[config.mk]
export PLATFORM = asap7
export DESIGN_NAME = garbage_row_inserter_flat
export DESIGN_NICKNAME = d
export VERILOG_FILES = /design/src/rtl/garbage_row_inserter_if.sv /design/src/rtl/garbage_row_inserter.sv /design/src/flat_wrapper.sv
export SDC_FILE = /design/constraint.sdc
export NUM_CORES = 1
export LEC_CHECK = 0
export BUFFER_PORTS_ARGS = -buffer_cell BUFx2_ASAP7_75t_R
export CORE_MARGIN = 1.2
export CORE_UTILIZATION = 36
export CORNER = TC
export CTS_CLUSTER_SIZE = 20
export DETAILED_ROUTE_END_ITERATION = 12
export PLACE_DENSITY = 0.68
export RECOVER_POWER = 25
export SYNTH_ARGS = -nofsm -noshare
export SYNTH_HDL_FRONTEND = slang
export SYNTH_SLANG_ARGS = --single-unit
[constraint.sdc]
# times in ps, capacitances in fF
create_clock -name clk -period 747 [get_ports clk]
set_input_delay 74.7 -clock clk [delete_from_list [all_inputs] [get_ports clk]]
set_output_delay 74.7 -clock clk [all_outputs]
set_load 5 [all_outputs]
[src/rtl/garbage_row_inserter_if.sv]
// Request/result bundle for the garbage row inserter.
// `static` is a reserved word, so the incoming board travels as static_board.
interface garbage_row_inserter_if #(
    parameter int COLS = 10,
    parameter int ROWS = 20
);
    logic                   start;
    logic [COLS*ROWS-1:0]   static_board;
    logic [2:0]             rows_req;
    logic [3:0]             hole_col;
    logic                   busy;
    logic                   done;
    logic                   overflow;
    logic [COLS*ROWS-1:0]   new_static;

    modport master (
        output start, static_board, rows_req, hole_col,
        input  busy, done, overflow, new_static
    );

    modport slave (
        input  start, static_board, rows_req, hole_col,
        output busy, done, overflow, new_static
    );
endinterface

[src/rtl/garbage_row_inserter.sv]
// Pushes up to MAX_INS garbage rows in from the bottom of the playfield,
// one row per clock, and reports any occupied cells pushed off the top.
module garbage_row_inserter #(
    parameter int COLS    = 10,
    parameter int ROWS    = 20,
    parameter int MAX_INS = 4
) (
    input  logic                    clk,
    input  logic                    rst_n,
    garbage_row_inserter_if.slave   bus
);
    localparam int          BITS   = COLS * ROWS;
    localparam logic [2:0]  MAX_W  = 3'(MAX_INS);
    localparam logic [3:0]  COLS_W = 4'(COLS);

    typedef enum logic [1:0] {IDLE, SHIFT, FIN} state_t;

    state_t             state;
    logic [BITS-1:0]    work;
    logic [2:0]         cnt;
    logic [3:0]         hole;
    logic [2:0]         req_clamped;
    logic [3:0]         hole_clamped;
    logic [COLS-1:0]    garbage_row;

    always_comb begin
        req_clamped  = (bus.rows_req > MAX_W) ? MAX_W : bus.rows_req;
        hole_clamped = (bus.hole_col < COLS_W) ? bus.hole_col : 4'd0;
        garbage_row  = ~(COLS'(1) << hole);
    end

    always_ff @(posedge clk or negedge rst_n) begin
        if (!rst_n) begin
            state          <= IDLE;
            work           <= '0;
            cnt            <= '0;
            hole           <= '0;
            bus.busy       <= 1'b0;
            bus.done       <= 1'b0;
            bus.overflow   <= 1'b0;
            bus.new_static <= '0;
        end else begin
            case (state)
                IDLE: begin
                    bus.done <= 1'b0;
                    if (bus.start) begin
                        work         <= bus.static_board;
                        cnt          <= req_clamped;
                        hole         <= hole_clamped;
                        bus.overflow <= 1'b0;
                        bus.busy     <= 1'b1;
                        state        <= (req_clamped != 3'd0) ? SHIFT : FIN;
                    end
                end
                SHIFT: begin
                    // Top row leaves the board on this shift; any set cell is a top-out.
                    bus.overflow <= bus.overflow | (|work[BITS-1 -: COLS]);
                    work         <= {work[BITS-COLS-1:0], garbage_row};
                    cnt          <= cnt - 3'd1;
                    if (cnt == 3'd1)
                        state <= FIN;
                end
                FIN: begin
                    bus.new_static <= work;
                    bus.done       <= 1'b1;
                    bus.busy       <= 1'b0;
                    state          <= IDLE;
                end
                default: state <= IDLE;
            endcase
        end
    end
endmodule

[src/flat_wrapper.sv]
// flat-port wrapper written by rule: the top's interface ports become plain ports
module garbage_row_inserter_flat 
#(
    parameter int COLS    = 10,
    parameter int ROWS    = 20,
    parameter int MAX_INS = 4
)
  (clk, rst_n, bus_start, bus_static_board, bus_rows_req, bus_hole_col, bus_busy, bus_done, bus_overflow, bus_new_static);
  garbage_row_inserter_if #(.COLS(COLS), .ROWS(ROWS)) bus_i ();
  input  logic clk;
  input  logic rst_n;
  input wire logic [$bits(bus_i.start)-1:0] bus_start;
  input wire logic [$bits(bus_i.static_board)-1:0] bus_static_board;
  input wire logic [$bits(bus_i.rows_req)-1:0] bus_rows_req;
  input wire logic [$bits(bus_i.hole_col)-1:0] bus_hole_col;
  output wire logic [$bits(bus_i.busy)-1:0] bus_busy;
  output wire logic [$bits(bus_i.done)-1:0] bus_done;
  output wire logic [$bits(bus_i.overflow)-1:0] bus_overflow;
  output wire logic [$bits(bus_i.new_static)-1:0] bus_new_static;
  assign bus_i.start = bus_start;
  assign bus_i.static_board = bus_static_board;
  assign bus_i.rows_req = bus_rows_req;
  assign bus_i.hole_col = bus_hole_col;
  assign bus_busy = bus_i.busy;
  assign bus_done = bus_i.done;
  assign bus_overflow = bus_i.overflow;
  assign bus_new_static = bus_i.new_static;
  garbage_row_inserter #(.COLS(COLS), .ROWS(ROWS), .MAX_INS(MAX_INS)) u_core (.clk(clk), .rst_n(rst_n), .bus(bus_i));
endmodule
=== Word-level counts from Yosys, hierarchy flattened ===
Cells that the tools add are included.

* Shift-type cells: 1
* Divide/modulo/power cells: 0
* Multiplexer cells: 15
* Reduce and logical (&&, ||, !) cells: 9
* Equal/unequal tests: 5
* Magnitude comparators: 2
* Bitwise logic cells: 2
* Multipliers: 0
* $add $sub $neg: 1

{| class="wikitable"
|+ Operators with widths
! cell !! count
|-
| $pmux 200 s2 || 1
|-
| $mux 200 || 1
|-
| $not 10->10 || 1
|-
| $reduce_or 10->1 || 1
|-
| $shl 1x4->10 const A || 1
|-
| $reduce_and 2->1 || 4
|-
| $mux 2 || 3
|-
| $mux 3 || 2
|-
| $pmux 1 s2 || 3
|-
| $pmux 3 s2 || 1
|-
| $lt 4x4->1 const B || 1
|-
| $mux 4 || 1
|-
| $pmux 2 s2 || 1
|-
| $reduce_bool 2->1 || 2
|-
| $eq 3x1->1 const B || 1
|-
| $gt 3x3->1 const B || 1
|-
| $reduce_bool 3->1 || 1
|-
| $sub 3x1->3 const B || 1
|-
| $eq 2x1->1 const B || 1
|-
| $eq 2x2->1 const B || 1
|-
| $logic_not 2->1 || 1
|-
| $mux 1 || 2
|-
| $ne 2x1->1 const B || 1
|-
| $ne 2x2->1 const B || 1
|-
| $or 1x1->1 || 1
|}

* Logic and storage cells: 43
* Bits in latches: 0
* Memories: 0
* Flip-flop bits (word level): 412
* RAM bits: 0
* Memory bits (read-only): 0

=== Longest topological paths before layout ===
Gate-level depths: netlist of the first run.

* Depth in word-level cells: 6
* Gate-level depth with buffers: 7

=== Worst setup path before layout of the first run ===
No wires, ideal clock.

* Path kind: reg-to-reg
* Start: reg u_core.state[0]
* End: reg u_core.work[100]
* Library setup time: 25.8 ps
* Data required time: 721.2 ps
* Stages on the path, launching flop included: 7
* Setup slack: 496.3 ps
* Buffers on the path: 3
* Arrival time: 224.9 ps
* Cell sequence: DFFASRHQNx1 -> BUFx6f -> BUFx4f -> BUFx3 -> OR3x1 -> OA211x2 -> AOI21x1

* Word-level cells in the longest chain between the ends: 3
* Elaborated cells between the ends (all ways): 6
* Classes of those cells: eq/ne: 2; mux: 1; reduce/logical: 3

{| class="wikitable"
|+ Ends and longest elaborated chain
! element !! line !! RTL
|-
| start, declared || garbage_row_inserter.sv:18 || <nowiki>state_t state;</nowiki>
|-
| start signal, assigned || garbage_row_inserter.sv:52 || <nowiki>state <= (req_clamped != 3'd0) ? SHIFT : FIN;</nowiki>
|-
| $eq 2x1->1 / $logic_not 2->1 (equally long branches) || garbage_row_inserter.sv:43 || <nowiki>case (state)</nowiki>
|-
| $reduce_bool 2->1 (no source line) / $ne 2x2->1 (equally long branches) || -- ||
|-
| $reduce_and 2->1 (no source line) || -- ||
|-
| end signal, assigned || garbage_row_inserter.sv:47 || <nowiki>work <= bus.static_board;</nowiki>
|-
| end signal, assigned || garbage_row_inserter.sv:58 || <nowiki>work <= {work[BITS-COLS-1:0], garbage_row};</nowiki>
|-
| end, declared || garbage_row_inserter.sv:19 || <nowiki>logic [BITS-1:0] work;</nowiki>
|}

Parallel ways exist; a longest one is shown, timed or not.
A chain may end at the register's enable or synchronous reset.

==> impl_metrics.env, run 1 <==
export IMPL_status="complete, but fails checks"
export IMPL_violations="max-capacitance violations, max-slew violations"
export IMPL_skew_ps=9.824
export IMPL_power_switching_w=0.001545
export IMPL_r2r_start="u_core.state[0]"
export IMPL_layout_cells_non_filler=3054
export IMPL_fmax_ghz=1.747
export IMPL_vias_per_cell=7.072
export IMPL_rows=105
export IMPL_rsz0062_at_grt="no"
export IMPL_critPathRequiredTime_ps=868
export IMPL_antenna_left=0
export IMPL_r2r_end="u_core.work[83]"
export IMPL_synth_seq_cells=412
export IMPL_ioPinCount=413
export IMPL_max_vdd_ir_drop_uv=2639
export IMPL_chipWidth_um=31.09
export IMPL_critPathMaxFanout=141
export IMPL_fin_nets=2990
export IMPL_drive_above_1_share=0.3174
export IMPL_holdCritPathClass="input pin to flip-flop"
export IMPL_crit_arrival_ps=694
export IMPL_seq_area_frac_synth=0.5270
export IMPL_hold_path_startpoint="bus_hole_col[0]"
export IMPL_ys_warn_count=1
export IMPL_root_buffer="BUFx8"
export IMPL_synth_cell_types=31
export IMPL_maxCapViolCount=1
export IMPL_synthDominantCellAreaShare=0.5270
export IMPL_end_kind="async pin"
export IMPL_period_share=0.7664
export IMPL_wl_per_cell_um=2.610
export IMPL_synthMostInstantiatedCell="DFFASRHQNx1"
export IMPL_path_clk_slew_ps=16
export IMPL_seqPwrFrac=0.376
export IMPL_synth_cells=2062
export IMPL_numCtsBuffers=25
export IMPL_clkPwrFrac=0.129
export IMPL_max_slew_margin_rel=-1.119
export IMPL_totalWireLength_um=7970
export IMPL_die_h_um=31.09
export IMPL_crit_type="input pin to async pin"
export IMPL_r2r_slack_ps=216
export IMPL_syn_area_um2=296.4
export IMPL_gp_congestion=0.5682
export IMPL_switching_share=0.4117
export IMPL_cts_num_sinks=412
export IMPL_diodes=0
export IMPL_async_reset_ff_frac=1.000
export IMPL_placedCellCount=3008
export IMPL_dpl_hpwl_um=5585
export IMPL_grt_overflow=0
export IMPL_cts_repair_resized=0
export IMPL_cts_setup_buffers=0
export IMPL_power_w=0.003752
export IMPL_yosys_top_cells_area="DFFASRHQNx1, OA21x2, OA211x2"
export IMPL_drc=0
export IMPL_start_util=0.3652
export IMPL_grt_pass1_vias=18910
export IMPL_vias=21600
export IMPL_layout_area_overhead_vs_synth_pct=18.47
export IMPL_utilization=0.4327
export IMPL_layout_min_cycle_time_ps=572.5
export IMPL_ff2ff_path_depth=6
export IMPL_portBuffers=412
export IMPL_cellPowerDensity_nw_per_um2=10690
export IMPL_use_m3=0.1827
export IMPL_grt_busiest_layer="M2"
export IMPL_nFillCells=4143
export IMPL_synth_area_per_cell_um2=0.1437
export IMPL_setup_viol=0
export IMPL_yosys_area_top_type="DFFASRHQNx1"
export IMPL_clockBufferDepth=3
export IMPL_p_int_w=0.002207
export IMPL_final_max_slew_viol_count=314
export IMPL_ys_top_cells_by_count="DFFASRHQNx1, INVx1, OA21x2"
export IMPL_core_area_um2=811.4
export IMPL_whs_ps=10.65
export IMPL_drt_iter0_markers=660
export IMPL_worst_slew_pin_slew_ps=678.1
export IMPL_grtUsagem4=0.02840
export IMPL_m2_usage=0.2329
export IMPL_grt_max_degree=165
export IMPL_synth_ff_type="DFFASRHQNx1"
export IMPL_insertion_delay_ps=99
export IMPL_cts_max_level=1
export IMPL_min_path_cells=3
export IMPL_static_leakage_power_nw=229.4
export IMPL_p_comb_frac=0.496
export IMPL_hold_end="u_core.hole[0]"
export IMPL_tns_ps=0
export IMPL_firstDrtPassIters=4
export IMPL_worst_setup_path_start_kind="input pin"
export IMPL_grt_pass1_wl_um=11710
export IMPL_cts_tree="done"
export IMPL_die_area_um2=966.7
export IMPL_hold_violations=0
export IMPL_grt_use_total=0.09594
## power by group through the flow
stage	Combinational [W]	Clock (W)	Sequential, W
5_1_grt	0.00195	0.000507	0.00143
4_1_cts	0.00186	0.000489	0.00141
3_3_place_gp	0.00184	0	0.00142
6_report	0.00186	0.000483	0.00141
2_1_floorplan	0.00157	0	0.00137
3_5_place_dp	0.00185	0	0.00143
## worst max-delay path, cell delays in order
cell	delay, ps
BUFx2	13
BUFx2	236
BUFx2	184
## through the flow
stage,area (µm²),setup WS [ps]
floorplan,314.3,496.3
global placement,340.8,305.5
detailed placement,340.8,292.4
CTS,350.5,292.3
global route,351.1,176.7
finish,351.1,174.5
## kinds of logic (layout without fill, tap and decap cells)
group	Yosys count	count (layout)	synth area share
AO/OA/AOI/OAI	619	619	0.2283
AND/OR/NAND/NOR	457	457	0.1362
other	1	412	0.0001476
buffers and inverters	573	891	0.1083
flip-flops	412	412	0.5270
## metal layers
metal	share of wire	vias to the layer above	wire length, µm
M4	0.11	278	886
M7	0	-	0
M3	0.46	1484	3658
M6	0	0	0
M5	0.052	0	415
M1	-	7717	-
M2	0.38	12120	3011
## layout by cell type, fill, tap and decap left out, types with 4 or more instances in the layout
cell type / netlist / routed
AND3x1: 38 / 38
BUFx8: 0 / 9
BUFx3: 57 / 6
INVx1: 411 / 411
BUFx6f: 7 / 8
OA21x2: 235 / 235
OR3x1: 197 / 197
DFFASRHQNx1: 412 / 412
OA211x2: 164 / 164
AND4x1: 4 / 4
AO21x1: 46 / 45
NOR2x1: 32 / 32
AOI21x1: 159 / 159
NAND2x1: 168 / 168
OR4x1: 5 / 5
TIEHIx1: 1 / 412
BUFx16f: 0 / 22
BUFx2: 84 / 426
OAI21x1: 5 / 5
AND5x1: 4 / 4
## how the worst max path moves through the flow
stage | from | end | slack, ps
2_1_floorplan | u_core.state[0] | u_core.work[100] | 496
3_3_place_gp | u_core.state[0] | u_core.bus.new_static[54] | 305
3_5_place_dp | u_core.state[0] | u_core.bus.new_static[61] | 292
4_1_cts | u_core.state[0] | u_core.bus.new_static[61] | 292
5_1_grt | rst_n | u_core.bus.new_static[90] | 177
6_report | rst_n | u_core.bus.new_static[127] | 174
## flip-flops by register name (all words and copies together) (netlist names)
signal	flops
u_core.bus.new_static	200
u_core.work	200
u_core.hole	4
u_core.cnt	3
u_core.state	2
u_core.bus.busy	1
u_core.bus.done	1
u_core.bus.overflow	1
## cell type report
cell class                 count  area (µm²)  share of cell area
sequential                   412       156.2              0.4449
multi-input combinational   1076       108.1              0.3078
timing repair buffer         440       33.74             0.09610
inverter                     413       18.14             0.05166
tie                          412       18.02             0.05133
clock buffer                  36       9.127             0.02600
tap                          263       7.669             0.02184
clock inverter                 2      0.1604           0.0004568
## what timing repair did
| item | CTS | global route |
|---|---|---|
| endpoints found under the setup margin | 0 | 0 |
| hold buffers | 6 | 0 |
| hold endpoints to repair | 10 | 0 |
Power figures use the tool's default switching activity.
==> run 2: changes to the inputs <==
--- a/config.mk
+++ b/config.mk
@@ -11,7 +11,7 @@
 export CORNER = TC
 export CTS_CLUSTER_SIZE = 20
 export DETAILED_ROUTE_END_ITERATION = 12
-export PLACE_DENSITY = 0.68
+export PLACE_DENSITY = 0.7
 export RECOVER_POWER = 25
 export SYNTH_ARGS = -nofsm -noshare
 export SYNTH_HDL_FRONTEND = slang
==> constraint.sdc (replaced) <==
# times in ps, capacitances in fF
create_clock -name clk -period 520 [get_ports clk]
set_input_delay 52 -clock clk [delete_from_list [all_inputs] [get_ports clk]]
set_output_delay 52 -clock clk [all_outputs]
set_load 5 [all_outputs]
==> run 2 against run 1 <==
Compared with the run above: the flow finishes with violations (max-slew violations); utilization grew 2.2 points; critical endpoint is now u_core.work[56]; combinational power up 46%; critical path type is now flip-flop to flip-flop; non-clock buffer count is 247 higher.
==> impl_metrics.env, run 2 (synthesized netlist as in run 1, its figures left out) <==
export IMPL_crit_arrival_ps=507
export IMPL_grt_use_total=0.09935
export IMPL_r2r_slack_ps=84
export IMPL_path_buf_inv=2
export IMPL_final_max_slew_viol_count=326
export IMPL_cellPowerDensity_nw_per_um2=14710
export IMPL_hold_violations=0
export IMPL_nFillCells=3967
export IMPL_worstPathCellList="INVx4 > BUFx6f > OR3x1 > OA211x2 > AOI21x1"
export IMPL_max_stage_delay_ps=95
export IMPL_cts_max_level=1
export IMPL_layout_min_cycle_time_ps=435.7
export IMPL_portBuffers=412
export IMPL_grt_overflow=0
export IMPL_dpl_hpwl_um=5777
export IMPL_hold_end="u_core.work[157]"
export IMPL_tns_ps=0
export IMPL_die_h_um=31.09
export IMPL_top_regs="u_core.bus.new_static (200), u_core.work (200), u_core.hole (4)"
export IMPL_maxCapViolCount=0
export IMPL_drt_iter0_markers=683
export IMPL_clockBufferDepth=3
export IMPL_grt_pass1_wl_um=12170
export IMPL_vias=23100
export IMPL_grt_max_degree=104
export IMPL_insertion_delay_ps=97
export IMPL_max_vdd_ir_drop_uv=4130
export IMPL_chipWidth_um=31.09
export IMPL_start_util=0.3652
export IMPL_wl_m3_um=3890
export IMPL_drive_above_1_share=0.3723
export IMPL_crit_type="flip-flop to flip-flop"
export IMPL_grt_pass1_vias=20440
export IMPL_finalInstanceArea_um2=368.7
export IMPL_wl_m2_um=2968
export IMPL_ff2ff_path_depth=5
export IMPL_antenna_left=0
export IMPL_p_comb_frac=0.501
export IMPL_status="complete, but fails checks"
export IMPL_r2r_start="u_core.state[1]"
export IMPL_static_leakage_power_nw=246.4
export IMPL_diodes=0
export IMPL_seqPwrFrac=0.375
export IMPL_final_cell_mix="BUFx2, DFFASRHQNx1, TIEHIx1, INVx1, OA21x2"
export IMPL_wl_per_cell_um=2.507
export IMPL_vias_per_cell=7.005
export IMPL_rsz0062_at_grt="no"
export IMPL_gp_congestion=0.5603
export IMPL_skew_ps=10.00
export IMPL_min_path_cells=4
export IMPL_max_slew_margin_rel=-0.3793
export IMPL_cts_tree="done"
export IMPL_end_kind="flip-flop"
export IMPL_critPathMaxFanout=80
export IMPL_cts_num_sinks=412
export IMPL_rows=105
export IMPL_worst_setup_path_start_kind="flip-flop"
export IMPL_path_clk_slew_ps=17
export IMPL_hold_path_startpoint="bus_static_board[157]"
export IMPL_violations="max-slew violations"
export IMPL_holdCritPathClass="input pin to flip-flop"
export IMPL_totalWireLength_um=8268
export IMPL_clkPwrFrac=0.124
export IMPL_setup_viol=0
export IMPL_fin_nets=3237
export IMPL_core_area_um2=811.4
export IMPL_final_common_cell="BUFx2"
export IMPL_die_area_um2=966.7
export IMPL_worst_slew_pin_slew_ps=441.4
export IMPL_period_share=0.8379
export IMPL_layout_area_overhead_vs_synth_pct=24.43
export IMPL_numCtsBuffers=25
export IMPL_root_buffer="BUFx8"
export IMPL_drc=0
export IMPL_p_int_w=0.003174
export IMPL_power_switching_w=0.002250
export IMPL_ioPinCount=413
export IMPL_crit_slowest_cell="DFFASRHQNx1"
export IMPL_switching_share=0.4148
export IMPL_critPathRequiredTime_ps=591
export IMPL_fmax_ghz=2.295
export IMPL_cp_top_family="flip-flops"
export IMPL_postPlaceCellArea_um2=342.9
export IMPL_wl_m4_um=1012
export IMPL_firstDrtPassIters=4
export IMPL_r2r_end="u_core.work[56]"
## run 2: cell count changes in the layout (fill, tap and decap cells not counted)
cell / previous run / this run
BUFx6f: 8 / 13
BUFx3: 6 / 26
BUFx2: 426 / 652
CKINVDCx8: 0 / 1
BUFx8: 9 / 3
INVx8: 0 / 1
BUFx10: 3 / 2
BUFx24: 2 / 1
INVx3: 1 / 0
## run 2: worst max path at each step
| stage | from | endpoint | slack, ps | cells after the start |
|---|---|---|---|---|
| 6_report | u_core.state[1] | u_core.work[56] | 84 | 5 |
| 5_1_grt | u_core.state[1] | u_core.work[56] | 93 | 5 |
| 4_1_cts | u_core.state[1] | u_core.bus.new_static[36] | 132 | 6 |
| 3_5_place_dp | bus_start | u_core.cnt[0] | 133 | 5 |
| 3_3_place_gp | bus_start | u_core.cnt[0] | 132 | 5 |
| 2_1_floorplan | u_core.state[0] | u_core.work[100] | 269 | 6 |
## run 2: layer usage
| layer | global-route usage | share of wire |
|---|---|---|
| M4 | 0.02923 | 0.12 |
| M7 | 0 | 0 |
| M5 | 0.02686 | 0.048 |
| M3 | 0.1952 | 0.47 |
| M6 | 0 | 0 |
| M2 | 0.2368 | 0.36 |
## run 2: cell type report
class	count	area (µm²)	area share
flip-flops and latches	412	156.2	0.4235
multi-input cells	1076	108.1	0.2930
repair buffers	687	51.77	0.1404
inverters	413	18.12	0.04915
tie cells	412	18.02	0.04887
clock buffers	32	8.354	0.02266
well taps	263	7.669	0.02080
clock inverters	3	0.5686	0.001542
## run 2: per-stage QoR
stage,std cells,utilization,hold WS [ps],power [W],worst slack [ps]
after floorplan,2473,-,30.84,0.004224,269.3
after global placement,3031,0.4227,63.17,0.004699,132.3
after detailed placement,3031,0.4227,63.69,0.004720,133.1
after CTS,3296,0.4544,0.01216,0.005419,132.0
after global routing,3298,0.4545,0.1756,0.005603,93.32
final,3298,0.4545,7.131,0.005424,84.30
## run 2: power by group through the flow
stage | clock [W] | combinational (W) | sequential [W]
2_1_floorplan | 0 | 0.00225 | 0.00197
3_5_place_dp | 0 | 0.00267 | 0.00205
3_3_place_gp | 0 | 0.00265 | 0.00205
4_1_cts | 0.000682 | 0.00270 | 0.00203
5_1_grt | 0.000709 | 0.00283 | 0.00206
6_report | 0.000673 | 0.00272 | 0.00204
## run 2: tightest hold or removal path: cells and delay by family
| kind | cells | cell delay, ps |
|---|---|---|
| compound gates | 2 | 40 |
| simple gates | 1 | 15 |
| buf+inv | 1 | 15 |
## run 2: timing repair
| item | CTS | global route |
|---|---|---|
| hold buffers | 230 | 1 |
| endpoints found under the hold margin | 263 | 1 |
| setup buffers | 0 | 0 |
==> run 3: changes to the inputs <==
--- a/config.mk
+++ b/config.mk
@@ -11,7 +11,7 @@
 export CORNER = TC
 export CTS_CLUSTER_SIZE = 20
 export DETAILED_ROUTE_END_ITERATION = 12
-export PLACE_DENSITY = 0.7
+export PLACE_DENSITY = 0.68
 export RECOVER_POWER = 25
 export SYNTH_ARGS = -nofsm -noshare
 export SYNTH_HDL_FRONTEND = slang
==> constraint.sdc (replaced) <==
# times in ps, capacitances in fF
create_clock -name clk -period 450 [get_ports clk]
set_input_delay 45 -clock clk [delete_from_list [all_inputs] [get_ports clk]]
set_output_delay 45 -clock clk [all_outputs]
set_load 5 [all_outputs]
==> run 3 against run 2 <==
Compared with the run above: the run still ends with max-slew violations unresolved; final cell count up 3.1%; global-route usage up 0.065 points; worst hold slack worse by 1.8 ps; via count up 0.88%; clock power up 18%; critical path type unchanged; design area up 2.2%; critical path depth unchanged.
==> impl_metrics.env, run 3 (synthesized netlist as in run 1, its figures left out) <==
export IMPL_status="complete, but fails checks"
export IMPL_violations="max-slew violations"
export IMPL_critPathRequiredTime_ps=523
export IMPL_chipWidth_um=31.09
export IMPL_drt_iter0_markers=614
export IMPL_vias_per_cell=6.855
export IMPL_firstDrtPassIters=4
export IMPL_cts_tree="done"
export IMPL_layout_area_overhead_vs_synth_pct=27.16
export IMPL_numCtsBuffers=25
export IMPL_crit_type="flip-flop to flip-flop"
export IMPL_die_area_um2=966.7
export IMPL_grt_use_total=0.1000
export IMPL_r2r_slack_ps=4
export IMPL_place_ws_ps=104.6
export IMPL_cts_num_sinks=412
export IMPL_ioPinCount=413
export IMPL_final_common_cell="BUFx2"
export IMPL_clockBufferDepth=3
export IMPL_gp_congestion=0.5641
export IMPL_drc=0
export IMPL_wl_m2_um=3139
export IMPL_end_kind="flip-flop"
export IMPL_whs_ps=5.345
export IMPL_wl_m4_um=840
export IMPL_dpl_hpwl_um=5756
export IMPL_cellPowerDensity_nw_per_um2=16740
export IMPL_drive_above_1_share=0.3927
export IMPL_hold_violations=0
export IMPL_maxCapViolCount=0
export IMPL_grt_overflow=0
export IMPL_p_int_w=0.003708
export IMPL_fin_nets=3339
export IMPL_wl_m3_um=4028
export IMPL_worst_slack_ps=4.194
export IMPL_crit_arrival_ps=519
export IMPL_period_share=0.9907
export IMPL_start_util=0.3652
export IMPL_seqPwrFrac=0.371
export IMPL_layout_min_cycle_time_ps=445.8
export IMPL_path_clk_slew_ps=17
export IMPL_cts_max_level=1
export IMPL_grt_max_degree=173
export IMPL_top_regs="u_core.bus.new_static (200), u_core.work (200), u_core.hole (4)"
export IMPL_p_comb_frac=0.503
export IMPL_core_area_um2=811.4
export IMPL_switching_share=0.4122
export IMPL_critPathMaxFanout=136
export IMPL_diodes=0
export IMPL_wl_per_cell_um=2.455
export IMPL_utilization=0.4645
export IMPL_skew_ps=9.686
export IMPL_portBuffers=412
export IMPL_final_cell_mix="BUFx2, DFFASRHQNx1, TIEHIx1, INVx1, OA21x2"
export IMPL_totalWireLength_um=8348
export IMPL_grt_pass1_wl_um=12240
export IMPL_fmax_ghz=2.243
export IMPL_setup_viol=0
export IMPL_max_slew_margin_rel=-0.3105
export IMPL_vias=23310
export IMPL_worst_slew_pin_slew_ps=419.4
export IMPL_max_vdd_ir_drop_uv=6009
export IMPL_rsz0062_at_grt="no"
export IMPL_final_max_slew_viol_count=154
export IMPL_power_switching_w=0.002600
export IMPL_rows=105
export IMPL_clkPwrFrac=0.126
export IMPL_grt_pass1_vias=20640
export IMPL_tns_ps=0
export IMPL_worst_setup_path_start_kind="flip-flop"
export IMPL_static_leakage_power_nw=254.6
export IMPL_antenna_left=0
export IMPL_die_h_um=31.09
export IMPL_root_buffer="BUFx8"
export IMPL_holdCritPathClass="input pin to flip-flop"
export IMPL_insertion_delay_ps=99
run 3: cell count changes in the layout (fill, tap and decap cells not counted), sizes merged:
cell and change:
BUF +102
run 3: layout make-up:
| cell class | instances | area, µm² |
|---|---|---|
| clock inverter | 3 | 0.5686 |
| inverter | 413 | 18.14 |
| tie | 412 | 18.02 |
| clock buffer | 32 | 8.690 |
| tap | 263 | 7.669 |
| fill | 4057 | 434.5 |
| multi-input combinational | 1076 | 108.1 |
| timing repair buffer | 789 | 59.53 |
| sequential | 412 | 156.2 |
run 3: final timing paths:
path                                       from                   endpoint  cells past startpoint
setup / recovery                u_core.state[0]  u_core.bus.new_static[52]                      5
min in group asynchronous                 rst_n  u_core.bus.new_static[32]                      4
hold / removal             bus_static_board[71]            u_core.work[71]                      5
max in group asynchronous                 rst_n            u_core.work[11]                      5
setup reg to reg                u_core.state[0]  u_core.bus.new_static[52]                      5
hold reg to reg                u_core.work[195]           u_core.work[195]                      1
run 3: metrics by stage:
stage,cell area (µm²),cells,total power [W]
after CTS,376.4,3385,0.006300
after detailed placement,344.1,3035,0.005460
after global placement,344.1,3035,0.005442
after floorplan,314.3,2473,0.004881
final,376.8,3400,0.006308
after global routing,376.8,3400,0.006511
run 3: timing repair:
item                                   CTS  global route
setup buffers                            0             0
hold buffers                           315            15
endpoints found under the hold margin  313            15
run 3: metal layers:
| metal | global-route usage | up-vias | part of all wire |
|---|---|---|---|
| M1 | - | 8412 | - |
| M2 | 0.2421 | 12970 | 0.38 |
| M3 | 0.2003 | 1624 | 0.48 |
| M4 | 0.02242 | 295 | 0.10 |
| M5 | 0.02501 | 2 | 0.041 |
| M6 | 0 | 0 | 0 |
| M7 | 0 | - | 0 |
run 3: critical path, stage by stage, from the launching register on:
cell,delay (ps)
DFFASRHQNx1,75
BUFx6f,40
AND2x2,57
BUFx24,46
NAND2x1,53
OA21x2,30
run 3: power groups by stage:
stage | Sequential, W | Clock (W) | Combinational (W)
5_1_grt | 0.00237 | 0.000833 | 0.00331
3_3_place_gp | 0.00236 | 0 | 0.00308
2_1_floorplan | 0.00228 | 0 | 0.00260
3_5_place_dp | 0.00237 | 0 | 0.00309
4_1_cts | 0.00234 | 0.000803 | 0.00316
6_report | 0.00234 | 0.000793 | 0.00317
